### src/rtl/decrypt_seq_if.sv
// Data-memory port bundle: the sequencer drives the pointers, write data and write enable;
// the memory returns read data combinationally from mem_raddr.
interface decrypt_seq_if #(
  parameter int W  = 8,
  parameter int AW = 8
);
  logic [AW-1:0] mem_raddr;
  logic [AW-1:0] mem_waddr;
  logic [W-1:0]  mem_wdata;
  logic          mem_we;
  logic [W-1:0]  mem_rdata;

  modport master (
    output mem_raddr, mem_waddr, mem_wdata, mem_we,
    input  mem_rdata
  );

  modport slave (
    input  mem_raddr, mem_waddr, mem_wdata, mem_we,
    output mem_rdata
  );
endinterface

### src/rtl/decrypt_seq.sv
// Decrypt pass sequencer: XORs each source byte with a Fibonacci LFSR keystream into the destination.
// Start-to-done is len+2 cycles; start is accepted only in IDLE and ignored otherwise (no queuing).
module decrypt_seq #(
  parameter int W          = 8,
  parameter int byte_count = 256,
  parameter int LFSR_W     = 6,
  localparam int AW        = $clog2(byte_count)
) (
  input  logic              clk,
  input  logic              reset,
  input  logic              start,
  input  logic [AW-1:0]     src_base,
  input  logic [AW-1:0]     dst_base,
  input  logic [AW-1:0]     msg_len,
  input  logic [LFSR_W-1:0] taps,
  input  logic [LFSR_W-1:0] seed,
  decrypt_seq_if.master     mem,
  output logic              busy,
  output logic              done
);

  typedef enum logic [1:0] {IDLE, LOAD, RUN, DONE} state_t;

  state_t            state, state_nxt;
  logic [AW-1:0]     idx;
  logic [AW-1:0]     src;
  logic [AW-1:0]     dst;
  logic [AW-1:0]     len;
  logic [LFSR_W-1:0] lfsr;
  logic [LFSR_W-1:0] taps_q;
  logic [LFSR_W-1:0] seed_q;
  logic              last;

  assign last = (idx == len - AW'(1));

  always_ff @(posedge clk) begin
    if (reset) begin
      state  <= IDLE;
      idx    <= '0;
      lfsr   <= '0;
      src    <= '0;
      dst    <= '0;
      len    <= '0;
      taps_q <= '0;
      seed_q <= '0;
    end else begin
      state <= state_nxt;
      case (state)
        IDLE: begin
          if (start) begin
            src    <= src_base;
            dst    <= dst_base;
            len    <= msg_len;
            taps_q <= taps;
            seed_q <= seed;
          end
        end
        LOAD: begin
          idx  <= '0;
          lfsr <= seed_q;
        end
        RUN: begin
          idx  <= idx + AW'(1);
          lfsr <= {lfsr[LFSR_W-2:0], ^(lfsr & taps_q)};
        end
        default: ;
      endcase
    end
  end

  always_comb begin
    state_nxt     = state;
    busy          = 1'b0;
    done          = 1'b0;
    mem.mem_raddr = '0;
    mem.mem_waddr = '0;
    mem.mem_wdata = '0;
    mem.mem_we    = 1'b0;
    case (state)
      IDLE: begin
        if (start) state_nxt = LOAD;
      end
      LOAD: begin
        busy      = 1'b1;
        state_nxt = (len == '0) ? DONE : RUN;
      end
      RUN: begin
        busy          = 1'b1;
        mem.mem_raddr = src + idx;
        mem.mem_waddr = dst + idx;
        mem.mem_wdata = mem.mem_rdata ^ W'(lfsr);
        // A reset landing on this edge must not commit the byte in flight.
        mem.mem_we    = ~reset;
        if (last) state_nxt = DONE;
      end
      DONE: begin
        done      = 1'b1;
        state_nxt = IDLE;
      end
      default: state_nxt = IDLE;
    endcase
  end

endmodule
### src/flat_wrapper.sv
// flat-port wrapper written by rule: the top's interface ports become plain ports
module decrypt_seq_flat 
#(
  parameter int W          = 8,
  parameter int byte_count = 256,
  parameter int LFSR_W     = 6,
  localparam int AW        = $clog2(byte_count)
)
  (clk, reset, start, src_base, dst_base, msg_len, taps, seed, busy, done, mem_mem_raddr, mem_mem_waddr, mem_mem_wdata, mem_mem_we, mem_mem_rdata);
  decrypt_seq_if #(.W(W)) mem_i ();
  input  logic clk;
  input  logic reset;
  input  logic start;
  input  logic [AW-1:0] src_base;
  input  logic [AW-1:0] dst_base;
  input  logic [AW-1:0] msg_len;
  input  logic [LFSR_W-1:0] taps;
  input  logic [LFSR_W-1:0] seed;
  output logic busy;
  output logic done;
  output wire logic [$bits(mem_i.mem_raddr)-1:0] mem_mem_raddr;
  output wire logic [$bits(mem_i.mem_waddr)-1:0] mem_mem_waddr;
  output wire logic [$bits(mem_i.mem_wdata)-1:0] mem_mem_wdata;
  output wire logic [$bits(mem_i.mem_we)-1:0] mem_mem_we;
  input wire logic [$bits(mem_i.mem_rdata)-1:0] mem_mem_rdata;
  assign mem_mem_raddr = mem_i.mem_raddr;
  assign mem_mem_waddr = mem_i.mem_waddr;
  assign mem_mem_wdata = mem_i.mem_wdata;
  assign mem_mem_we = mem_i.mem_we;
  assign mem_i.mem_rdata = mem_mem_rdata;
  decrypt_seq #(.W(W), .byte_count(byte_count), .LFSR_W(LFSR_W)) u_core (.clk(clk), .reset(reset), .start(start), .src_base(src_base), .dst_base(dst_base), .msg_len(msg_len), .taps(taps), .seed(seed), .mem(mem_i), .busy(busy), .done(done));
endmodule
### config.mk
export PLATFORM = asap7
export DESIGN_NAME = decrypt_seq_flat
export DESIGN_NICKNAME = d
export VERILOG_FILES = /design/src/rtl/decrypt_seq_if.sv /design/src/rtl/decrypt_seq.sv /design/src/flat_wrapper.sv
export SDC_FILE = /design/constraint.sdc
export NUM_CORES = 1
export LEC_CHECK = 0
export ABC_AREA = 1
export BUFFER_PORTS_ARGS = -buffer_cell BUFx2_ASAP7_75t_R
export CAP_MARGIN = 0
export CORE_MARGIN = 1
export CORE_UTILIZATION = 57
export CORNER = TC
export CTS_CLUSTER_SIZE = 24
export DETAILED_ROUTE_END_ITERATION = 8
export GPL_ROUTABILITY_DRIVEN = 0
export HOLD_SLACK_MARGIN = 3.0
export PLACE_DENSITY = 0.82
export SYNTH_ARGS = -nofsm -noshare
export SYNTH_HDL_FRONTEND = slang
export SYNTH_SLANG_ARGS = --single-unit
### constraint.sdc
# times in ps, capacitances in fF
create_clock -name clk -period 440 [get_ports clk]
set_clock_uncertainty 15 [all_clocks]
set_input_delay 132 -clock clk [delete_from_list [all_inputs] [get_ports clk]]
set_output_delay 132 -clock clk [all_outputs]
set_load 1 [all_outputs]
# ---- Word level (Yosys, flattened, before mapping)
# Index checks and enable logic that the tools add are counted.
# Widths: inputs -> output; s select.
dict set report classes {
  n_div 0
  shifts 0
  bitwise 3
  order_cmp 0
  muxes 12
  n_addsub 4
  n_eq_ne 6
  multipliers 0
  reduce_logical 7
}
# op count
set ops {}
lappend ops {{$mux 8} 3}
lappend ops {{$add 8x8->8} 2}
lappend ops {{$pmux 8 s2} 1}
lappend ops {{$pmux 6 s2} 1}
lappend ops {{$add 8x1->8 const B} 1}
lappend ops {{$eq 8x8->1} 1}
lappend ops {{$logic_not 8->1} 1}
lappend ops {{$pmux 2 s4} 1}
lappend ops {{$sub 8x1->8 const B} 1}
lappend ops {{$xor 8x6->8} 1}
lappend ops {{$and 6x6->6} 1}
lappend ops {{$reduce_xor 6->1} 1}
lappend ops {{$eq 2x2->1 const B} 2}
lappend ops {{$mux 1} 4}
lappend ops {{$mux 2} 2}
lappend ops {{$reduce_and 2->1} 2}
lappend ops {{$eq 2x1->1 const B} 1}
lappend ops {{$logic_not 2->1} 1}
lappend ops {{$ne 2x1->1 const B} 1}
lappend ops {{$ne 2x2->1 const B} 1}
lappend ops {{$reduce_bool 2->1} 1}
lappend ops {{$reduce_or 2->1} 1}
lappend ops {{$not 1->1} 1}
dict set report word_totals {
  rom_bits 0
  ram_bits 0
  latch_bits 0
  ff_bits 52
  mem_count 0
  in_bits 47
}

# ---- Logic depth before layout (Yosys ltp)
# Gate-level depths: netlist (run 1).
dict set report logic_depth {
  ltp_word 4
  mapped_depth 10
  depth_no_buf 9
}

# ---- Worst setup path before layout (run 1)
# No wires, ideal clock.
dict set report synth_timing {
  path_type {reg-to-output}
  start {register u_core.idx[1]}
  end {output mem_mem_raddr[6]}
  required_ps 293.0
  arrival_time_ps 281.3
  path_stages_with_launch 10
  path_slack_ps 11.7
  cell_sequence {DFFHQNx1 -> INVx1 -> AO21x1 -> AO21x2 -> FAx1 -> INVx1 -> NAND2x1 -> AOI22x1 -> AOI21x1 -> OA21x2}
}
dict set report synth_via {
  elab_chain_cells 2
}
# item line
set synth_rtl {}
lappend synth_rtl {{start: declaration} decrypt_seq.sv:25} ;# logic [AW-1:0] idx;
lappend synth_rtl {{start signal: assignment} decrypt_seq.sv:63} ;# idx <= idx + AW'(1);
lappend synth_rtl {{$add 8x8->8} decrypt_seq.sv:89} ;# mem.mem_raddr = src + idx;
lappend synth_rtl {{$mux 8} decrypt_seq.sv:79} ;# case (state)
lappend synth_rtl {{end: declaration} flat_wrapper.sv:21} ;# output wire logic [$bits(mem_i.mem_raddr)-1:0] mem_mem_raddr;
# No other way between the ends.

# ---- Worst setup path in the final report (run 1)
dict set report layout_timing {
  start {register u_core.idx[0]}
  end {output mem_mem_raddr[6]}
}
# Same word-level chain as after synthesis.

==> impl_results.md, run 1 <==
- Routed WL: 1021 um
- Worst skew pair latency: 59 ps
- DR vias/cell: 6.612
- Least-Margin Pin Slew: 109.7 ps
- Gr usage total: 9.229%
- Slew Limit Fails: 0
- Sequential standard cell area: 15.25 sq um
- Clock buffer depth: 2
- Die Y-Extent: 11.64 um
- Area of the core: 90.83 sq um
- N_diodes: 0
- Syn Area/Cell: 0.1218 sq um
- CP Class: reg2out
- Starting Density: 58.35%
- Wire per inst: 1.754 um
- PortBufs: 73
- Area leader, netlist: DFFHQNx1
- Post-DP HPWL: 764.2 um
- #FFs+latches synth: 52
- Yosys top cell area share: 28.61%
- DP Area: 58.95 sq um
- Hold Vio Cnt, Final: 0
- First-pass GRT wire length: 1643 um
- Layout Utilization: 67.42%
- Final setup fails: 8
- Max cap viols: 0
- Area Growth Syn to Fin: 15.54%
- FF-to-FF Start: u_core.idx[0]$_SDFFE_PP0P_
- Sequential area share after synthesis: 28.61%
- Chip width: 11.64 um
- Largest net degree at the start of global routing: 51
- Period utilization: 108.9%
- Max Freq: 2086 MHz
- Pre-CTS setup slack: 12.30 ps
- TritonCTS clock tree: done
- Post-Syn Area: 53.00 sq um
- # rows: 35
- CP startpoint kind: flip-flop
- Routed vias: 3848
- CP endpoint kind: primary output
- Asr flop ratio synth: 0%
- Status: finished, violations left
- Initial DRC count: 93
- Final WS setup: -39.29 ps
- Sink Count: 52
- Die area: 135.5 sq um
- DRC viols: 0
- Ys Warns: 1
- Slew headroom: 65.71%
- Root Driver: BUFx2
- Min-delay worst type: reg2reg
- Clock H-tree levels: 2
- NumNets Final: 562
- Filler Cell Count: 492
- Violated checks: setup timing
- TritonCTS Buffers: 5
- Crit path arrival time: 332 ps
- Initial DRT Pass Iterations: 4
- Worst setup startpoint: u_core.idx[0]$_SDFFE_PP0P_
- Post-Synthesis Cells: 435
- Critical path required time: 293 ps
- Hold path startpoint: u_core.seed_q[4]$_SDFFE_PP0P_
- Mapped Nets: 486
- Tmin final: 479.3 ps
- Clk pin slew, worst setup/hold paths: 49 ps
- I/O pin count: 74
- Overflow left after global routing: 0
- Antenna Violating Nets Remaining: 0
- Leakage power: 57.71 nW
- RSZ-0062 raised after global routing: true
- Synth top area cells: DFFHQNx1 (29%), NOR2x1 (9.1%), AND2x2 (6.6%)
- Synth unique cells: 37
- Hold_ws: 60.28 ps
- Final instance area: 61.24 sq um
- Multi-input logic area: 32.94 sq um
- Power Total: 0.0004743 W
- Number of global-route vias before repair: 3669
- Crit Path Max Fanout: 3
- Synth Flop Type: DFFHQNx1
- Share of cells above drive strength 1: 45.51%
- PD cells: 7745 nW/um^2
- Peak supply drop: 2779 uV
[layout make-up]
type	instances	area share, %
Multi-Input combinational cell	306	53.79
Sequential cell	52	24.90
Timing Repair Buffer	97	12.43
Inverter	49	3.786
Tap cell	70	3.333
Clock buffer	7	1.643
Clock inverter	1	0.1190
[layer usage]
| metal | routed length, um | GRT usage, % |
|---|---|---|
| M2 | 392 | 19.92 |
| M3 | 511 | 19.88 |
| M4 | 85 | 2.690 |
| M5 | 31 | 2.143 |
| M6 | 0 | 0 |
| M7 | 0 | 0 |
[flip-flops by register name, indices dropped and copies added (netlist names)]
name and count:
u_core.dst 8, u_core.idx 8, u_core.len 8, u_core.lfsr 6, u_core.seed_q 6, u_core.src 8, u_core.state 2, u_core.taps_q 6
[through the flow]
stage / instances / setup TNS [ps]
after floorplan: 435 / 0
after global placement: 564 / 0
after detailed placement: 564 / 0
after CTS: 578 / -156.3
after global routing: 582 / -288.5
final: 582 / -187.2
[Yosys cell counts, drive strengths merged, types with 12 or more instances]
| library cell | n |
|---|---|
| AOI21 | 18 |
| DFFHQN | 52 |
| OA21 | 20 |
| INV | 49 |
| XOR2 | 17 |
| AO21 | 34 |
| NAND2 | 21 |
| BUF | 28 |
| OA211 | 17 |
| OR4 | 14 |
| NOR2 | 66 |
| AND3 | 12 |
| AND2 | 41 |
[placed cells by master, fill, tap and decap left out, types with 4 or more instances in the layout]
cell type,instances
AO21x1,32
AND3x1,12
BUFx3,29
XOR2x1,5
XOR2x2,12
DFFHQNx2,6
NAND2x1,18
NOR2x1,55
FAx1,4
OAI21x1,9
DFFHQNx1,46
OA211x2,17
AND2x2,40
INVx2,4
OR4x1,14
NOR2x2,11
AO22x1,7
OA21x2,20
NAND3x1,4
INVx1,42
XNOR2x2,6
BUFx2,71
AOI22x1,4
AOI21x1,18
[what timing repair did]
| action | CTS | global route |
|---|---|---|
| setup buffers | 6 | 4 |
| hold buffers | 0 | 0 |
| pin swaps | 6 | 1 |
| setup endpoints to repair | 18 | 22 |
| gates resized for setup | 13 | 6 |
[worst max-delay path, cell delays in order, from the launching register on]
cell      delay [ps]
DFFHQNx2          78
NOR2x2            16
AO21x1            24
AO21x2            28
FAx1              21
INVx1             18
NAND2x1           18
AOI22x1           15
AOI21x1           15
OA21x2            24
BUFx3             16
[report_power, final]
part / internal (W) / leakage [nW] / total (W) / switching (W)
registers: 0.000167 / 11.9 / 0.000187 / 0.0000196
clock network: 0.0000446 / 1.44 / 0.0000908 / 0.0000462
logic: 0.0000901 / 44.3 / 0.000197 / 0.000106
[final timing paths]
| kind | endpoint | slack [ps] | cells after the start |
|---|---|---|---|
| setup / recovery | mem_mem_raddr[6] | -39 | 10 |
| hold / removal | u_core.seed_q[4]$_SDFFE_PP0P_ | 60 | 2 |
| setup reg to reg | u_core.idx[7]$_SDFFE_PP0P_ | 126 | 10 |
| hold reg to reg | u_core.seed_q[4]$_SDFFE_PP0P_ | 60 | 2 |
[cell families (layout without fill, tap and decap cells)]
kind of cell	count (synthesis)	after routing	share of synthesized area, %
and+or+nand+nor	164	164	29.93
AOI/OAI and AO/OA	113	113	23.08
buffers and inverters	77	154	9.243
DFF	52	52	28.61
xor gates and xnor gates	23	23	7.098
adders and majority gates	6	6	2.036
Power figures use the tool's default switching activity.
==> run 2, diff against run 1 <==
Settings changed: RECOVER_POWER set to 25.
==> run 2 against run 1 <==
The run still ends with setup timing unresolved. Final cell count stayed put. Maximum frequency barely moved. Clock power about the same. Worst setup slack better by 0.067 ps. Worst hold slack barely moved. Die area unchanged. Sequential share of layout area barely moved. Register-to-register slack about the same. Global-route usage is the same. Highest routed layer unchanged. Cell area about the same. Power decreased by 0.19%. Sequential power hardly changed.
==> impl_results.md, run 2 (synthesis gave the netlist of run 1 again) <==
- Status: finished, violations left (unchanged)
- Violated checks: setup timing (unchanged)
- First-pass GRT wire length: 1643 um (unchanged)
- I/O pin count: 74 (unchanged)
- Starting Density: 58.35% (unchanged)
- CP startpoint kind: flip-flop (unchanged)
- Routed wl M3: 512 um (was 511 um)
- Clock power frac: 19.2% (was 19.1%)
- Area Growth Syn to Fin: 15.46% (was 15.54%)
- Post-CTS Hold Fix Bufs: 0 (unchanged)
- # rows: 35 (unchanged)
- Critical path required time: 293 ps (about the same)
- Reg power frac: 39.5% (was 39.4%)
- PD cells: 7736 nW/um^2 (was 7745 nW/um^2)
- Leakage power: 57.59 nW (was 57.71 nW)
- TritonCTS Buffers: 5 (unchanged)
- Filler Cell Count: 493 (was 492)
- Antenna Violating Nets Remaining: 0 (unchanged)
- Max Freq: 2087 MHz (was 2086 MHz)
- Clock buffer depth: 2 (unchanged)
- Crit path max-delay family: compound AO/OA/AOI/OAI gates (unchanged)
- NumNets Final: 562 (unchanged)
- Largest net degree at the start of global routing: 51 (unchanged)
- Wire per inst: 1.753 um (was 1.754 um)
- CP Class: reg2out (unchanged)
- CP Buf/Inv Count: 2 (unchanged)
- Hold depth: 2 (unchanged)
- TNS Setup: -186.6 ps (was -187.2 ps)
- Internal cell power: 0.0003015 W (was 0.0003021 W)
- Clock H-tree levels: 2 (unchanged)
- Die area: 135.5 sq um (unchanged)
- Initial DRT Pass Iterations: 4 (unchanged)
- Clk pin slew, worst setup/hold paths: 49 ps (about the same)
- Power Total: 0.0004734 W (was 0.0004743 W)
- RSZ-0062 raised after global routing: true (unchanged)
- Die Y-Extent: 11.64 um (unchanged)
- Non-filler cells in the finished layout: 582 (unchanged)
- Peak supply drop: 2777 uV (was 2779 uV)
- Slew headroom: 56.69% (was 65.71%)
- Switching part of the total power: 36.31% (was 36.30%)
- Wire length on M2: 390 um (was 392 um)
- Initial DRC count: 93 (unchanged)
- Number of global-route vias before repair: 3669 (unchanged)
- CP cell instances: NOR2x2 > AO21x1 > AO21x2 > FAx1 > INVx1 > NAND2x1 > AOI22x1 > AOI21x1 > OA21x2 > BUFx3 (unchanged)
- DR vias/cell: 6.577 (was 6.612)
- Net Switching: 0.0001719 W (was 0.0001722 W)
- Routed WL: 1020 um (was 1021 um)
- Crit path arrival time: 332 ps (about the same)
- Highest-count cells in the layout ignoring fill and taps: BUFx2 (74), NOR2x1 (55), DFFHQNx1 (46), INVx1 (42), AND2x2 (40) (was BUFx2 (71), NOR2x1 (55), DFFHQNx1 (46), INVx1 (42), AND2x2 (40))
- PortBufs: 73 (unchanged)
- Post-DP HPWL: 764.2 um (unchanged)
- Tmin final: 479.2 ps (was 479.3 ps)
- Worst skew pair latency: 59 ps (about the same)
- Area of the core: 90.83 sq um (unchanged)
- Gr busiest metal: M2 (unchanged)
- M2 usage: 19.92% (unchanged)
- Worst-case reg-to-reg path depth: 10 (unchanged)
- Max cap viols: 0 (unchanged)
- Crit path largest cell delay: 78 ps (about the same)
- Most common cell after layout, fill and taps aside: BUFx2 (unchanged)
- Grt M4 use: 2.690% (unchanged)
- CP endpoint kind: primary output (unchanged)
- Overflow left after global routing: 0 (unchanged)
- DRC viols: 0 (unchanged)
- Chip width: 11.64 um (unchanged)
- Final WS setup: -39.23 ps (was -39.29 ps)
- Min-delay worst type: reg2reg (unchanged)
- CP Depth: 10 (unchanged)
- Hold Vio Cnt, Final: 0 (unchanged)
- Least-Margin Pin Slew: 138.6 ps (was 109.7 ps)
- Placed cell count: 564 (unchanged)
- Gr usage total: 9.229% (unchanged)
- Slew Limit Fails: 0 (unchanged)
- Crit Path Max Fanout: 3 (unchanged)
- TritonCTS clock tree: done (unchanged)
- N_diodes: 0 (unchanged)
- Routed vias: 3828 (was 3848)
- Sink Count: 52 (unchanged)
- CP max-delay cell: DFFHQNx2 (unchanged)
- Root Driver: BUFx2 (unchanged)
- Share of cells above drive strength 1: 45.51% (unchanged)
- GRT M3 Usage: 19.88% (unchanged)
- Period utilization: 108.9% (about the same)
- Layout Utilization: 67.37% (was 67.42%)
- M4 wire length: 85 um (unchanged)
- Final setup fails: 8 (unchanged)
- Pre-CTS setup slack: 12.30 ps (unchanged)
- Combinational share of power: 41.3% (was 41.4%)
-- run 2: final timing paths --
kind / slack (ps) / to / from
worst min-delay path: 60 / u_core.seed_q[4]$_SDFFE_PP0P_ / u_core.seed_q[4]$_SDFFE_PP0P_
worst min register to register: 60 / u_core.seed_q[4]$_SDFFE_PP0P_ / u_core.seed_q[4]$_SDFFE_PP0P_
worst max register to register: 127 / u_core.idx[7]$_SDFFE_PP0P_ / u_core.idx[0]$_SDFFE_PP0P_
worst max-delay path: -39 / mem_mem_raddr[6] / u_core.idx[0]$_SDFFE_PP0P_
-- run 2: routing by layer --
layer / share of wire, % / vias up
M1: - / 1561
M5: 3.0 / 0
M3: 50 / 181
M6: 0 / 0
M7: 0 / -
M4: 8.3 / 37
M2: 38 / 2049
-- run 2: power by group through the flow --
stage | combinational (W) | sequential (W) | clock, W
2_1_floorplan | 0.000166 | 0.000190 | 0
3_3_place_gp | 0.000188 | 0.000193 | 0
3_5_place_dp | 0.000190 | 0.000194 | 0
4_1_cts | 0.000193 | 0.000187 | 0.0000907
5_1_grt | 0.000205 | 0.000188 | 0.0000943
6_report | 0.000196 | 0.000187 | 0.0000908
-- run 2: worst register-to-register path, delay by kind of cell, from the launching register on --
kind / cells / stage delay [ps]
AOI/OAI and AO/OA: 1 / 26
buffers and inverters: 3 / 62
DFF: 1 / 82
and+or+nand+nor: 6 / 117
-- run 2: final cells by class --
type,instances,area (sq um),share of cell area (%)
Sequential cell,52,15.25,24.92
Timing Repair Buffer,97,7.567,12.37
Clock inverter,1,0.07290,0.1191
Tap cell,70,2.041,3.336
Inverter,49,2.318,3.788
Multi-Input combinational cell,306,32.94,53.82
Clock buffer,7,1.006,1.644
-- run 2: metrics by stage --
step | instance area [sq um] | hold slack, ps
2_1_floorplan | 53.00 | 58.94
3_3_place_gp | 58.95 | 60.14
6_report | 61.19 | 60.28
3_5_place_dp | 58.95 | 60.47
4_1_cts | 60.75 | 60.32
5_1_grt | 61.19 | 62.25
-- run 2: what timing repair did --
| item | in CTS | in global routing |
|---|---|---|
| pin swaps | 6 | 1 |
| setup buffers | 6 | 4 |
| gates resized for setup | 13 | 6 |
| setup endpoints to repair | 18 | 22 |
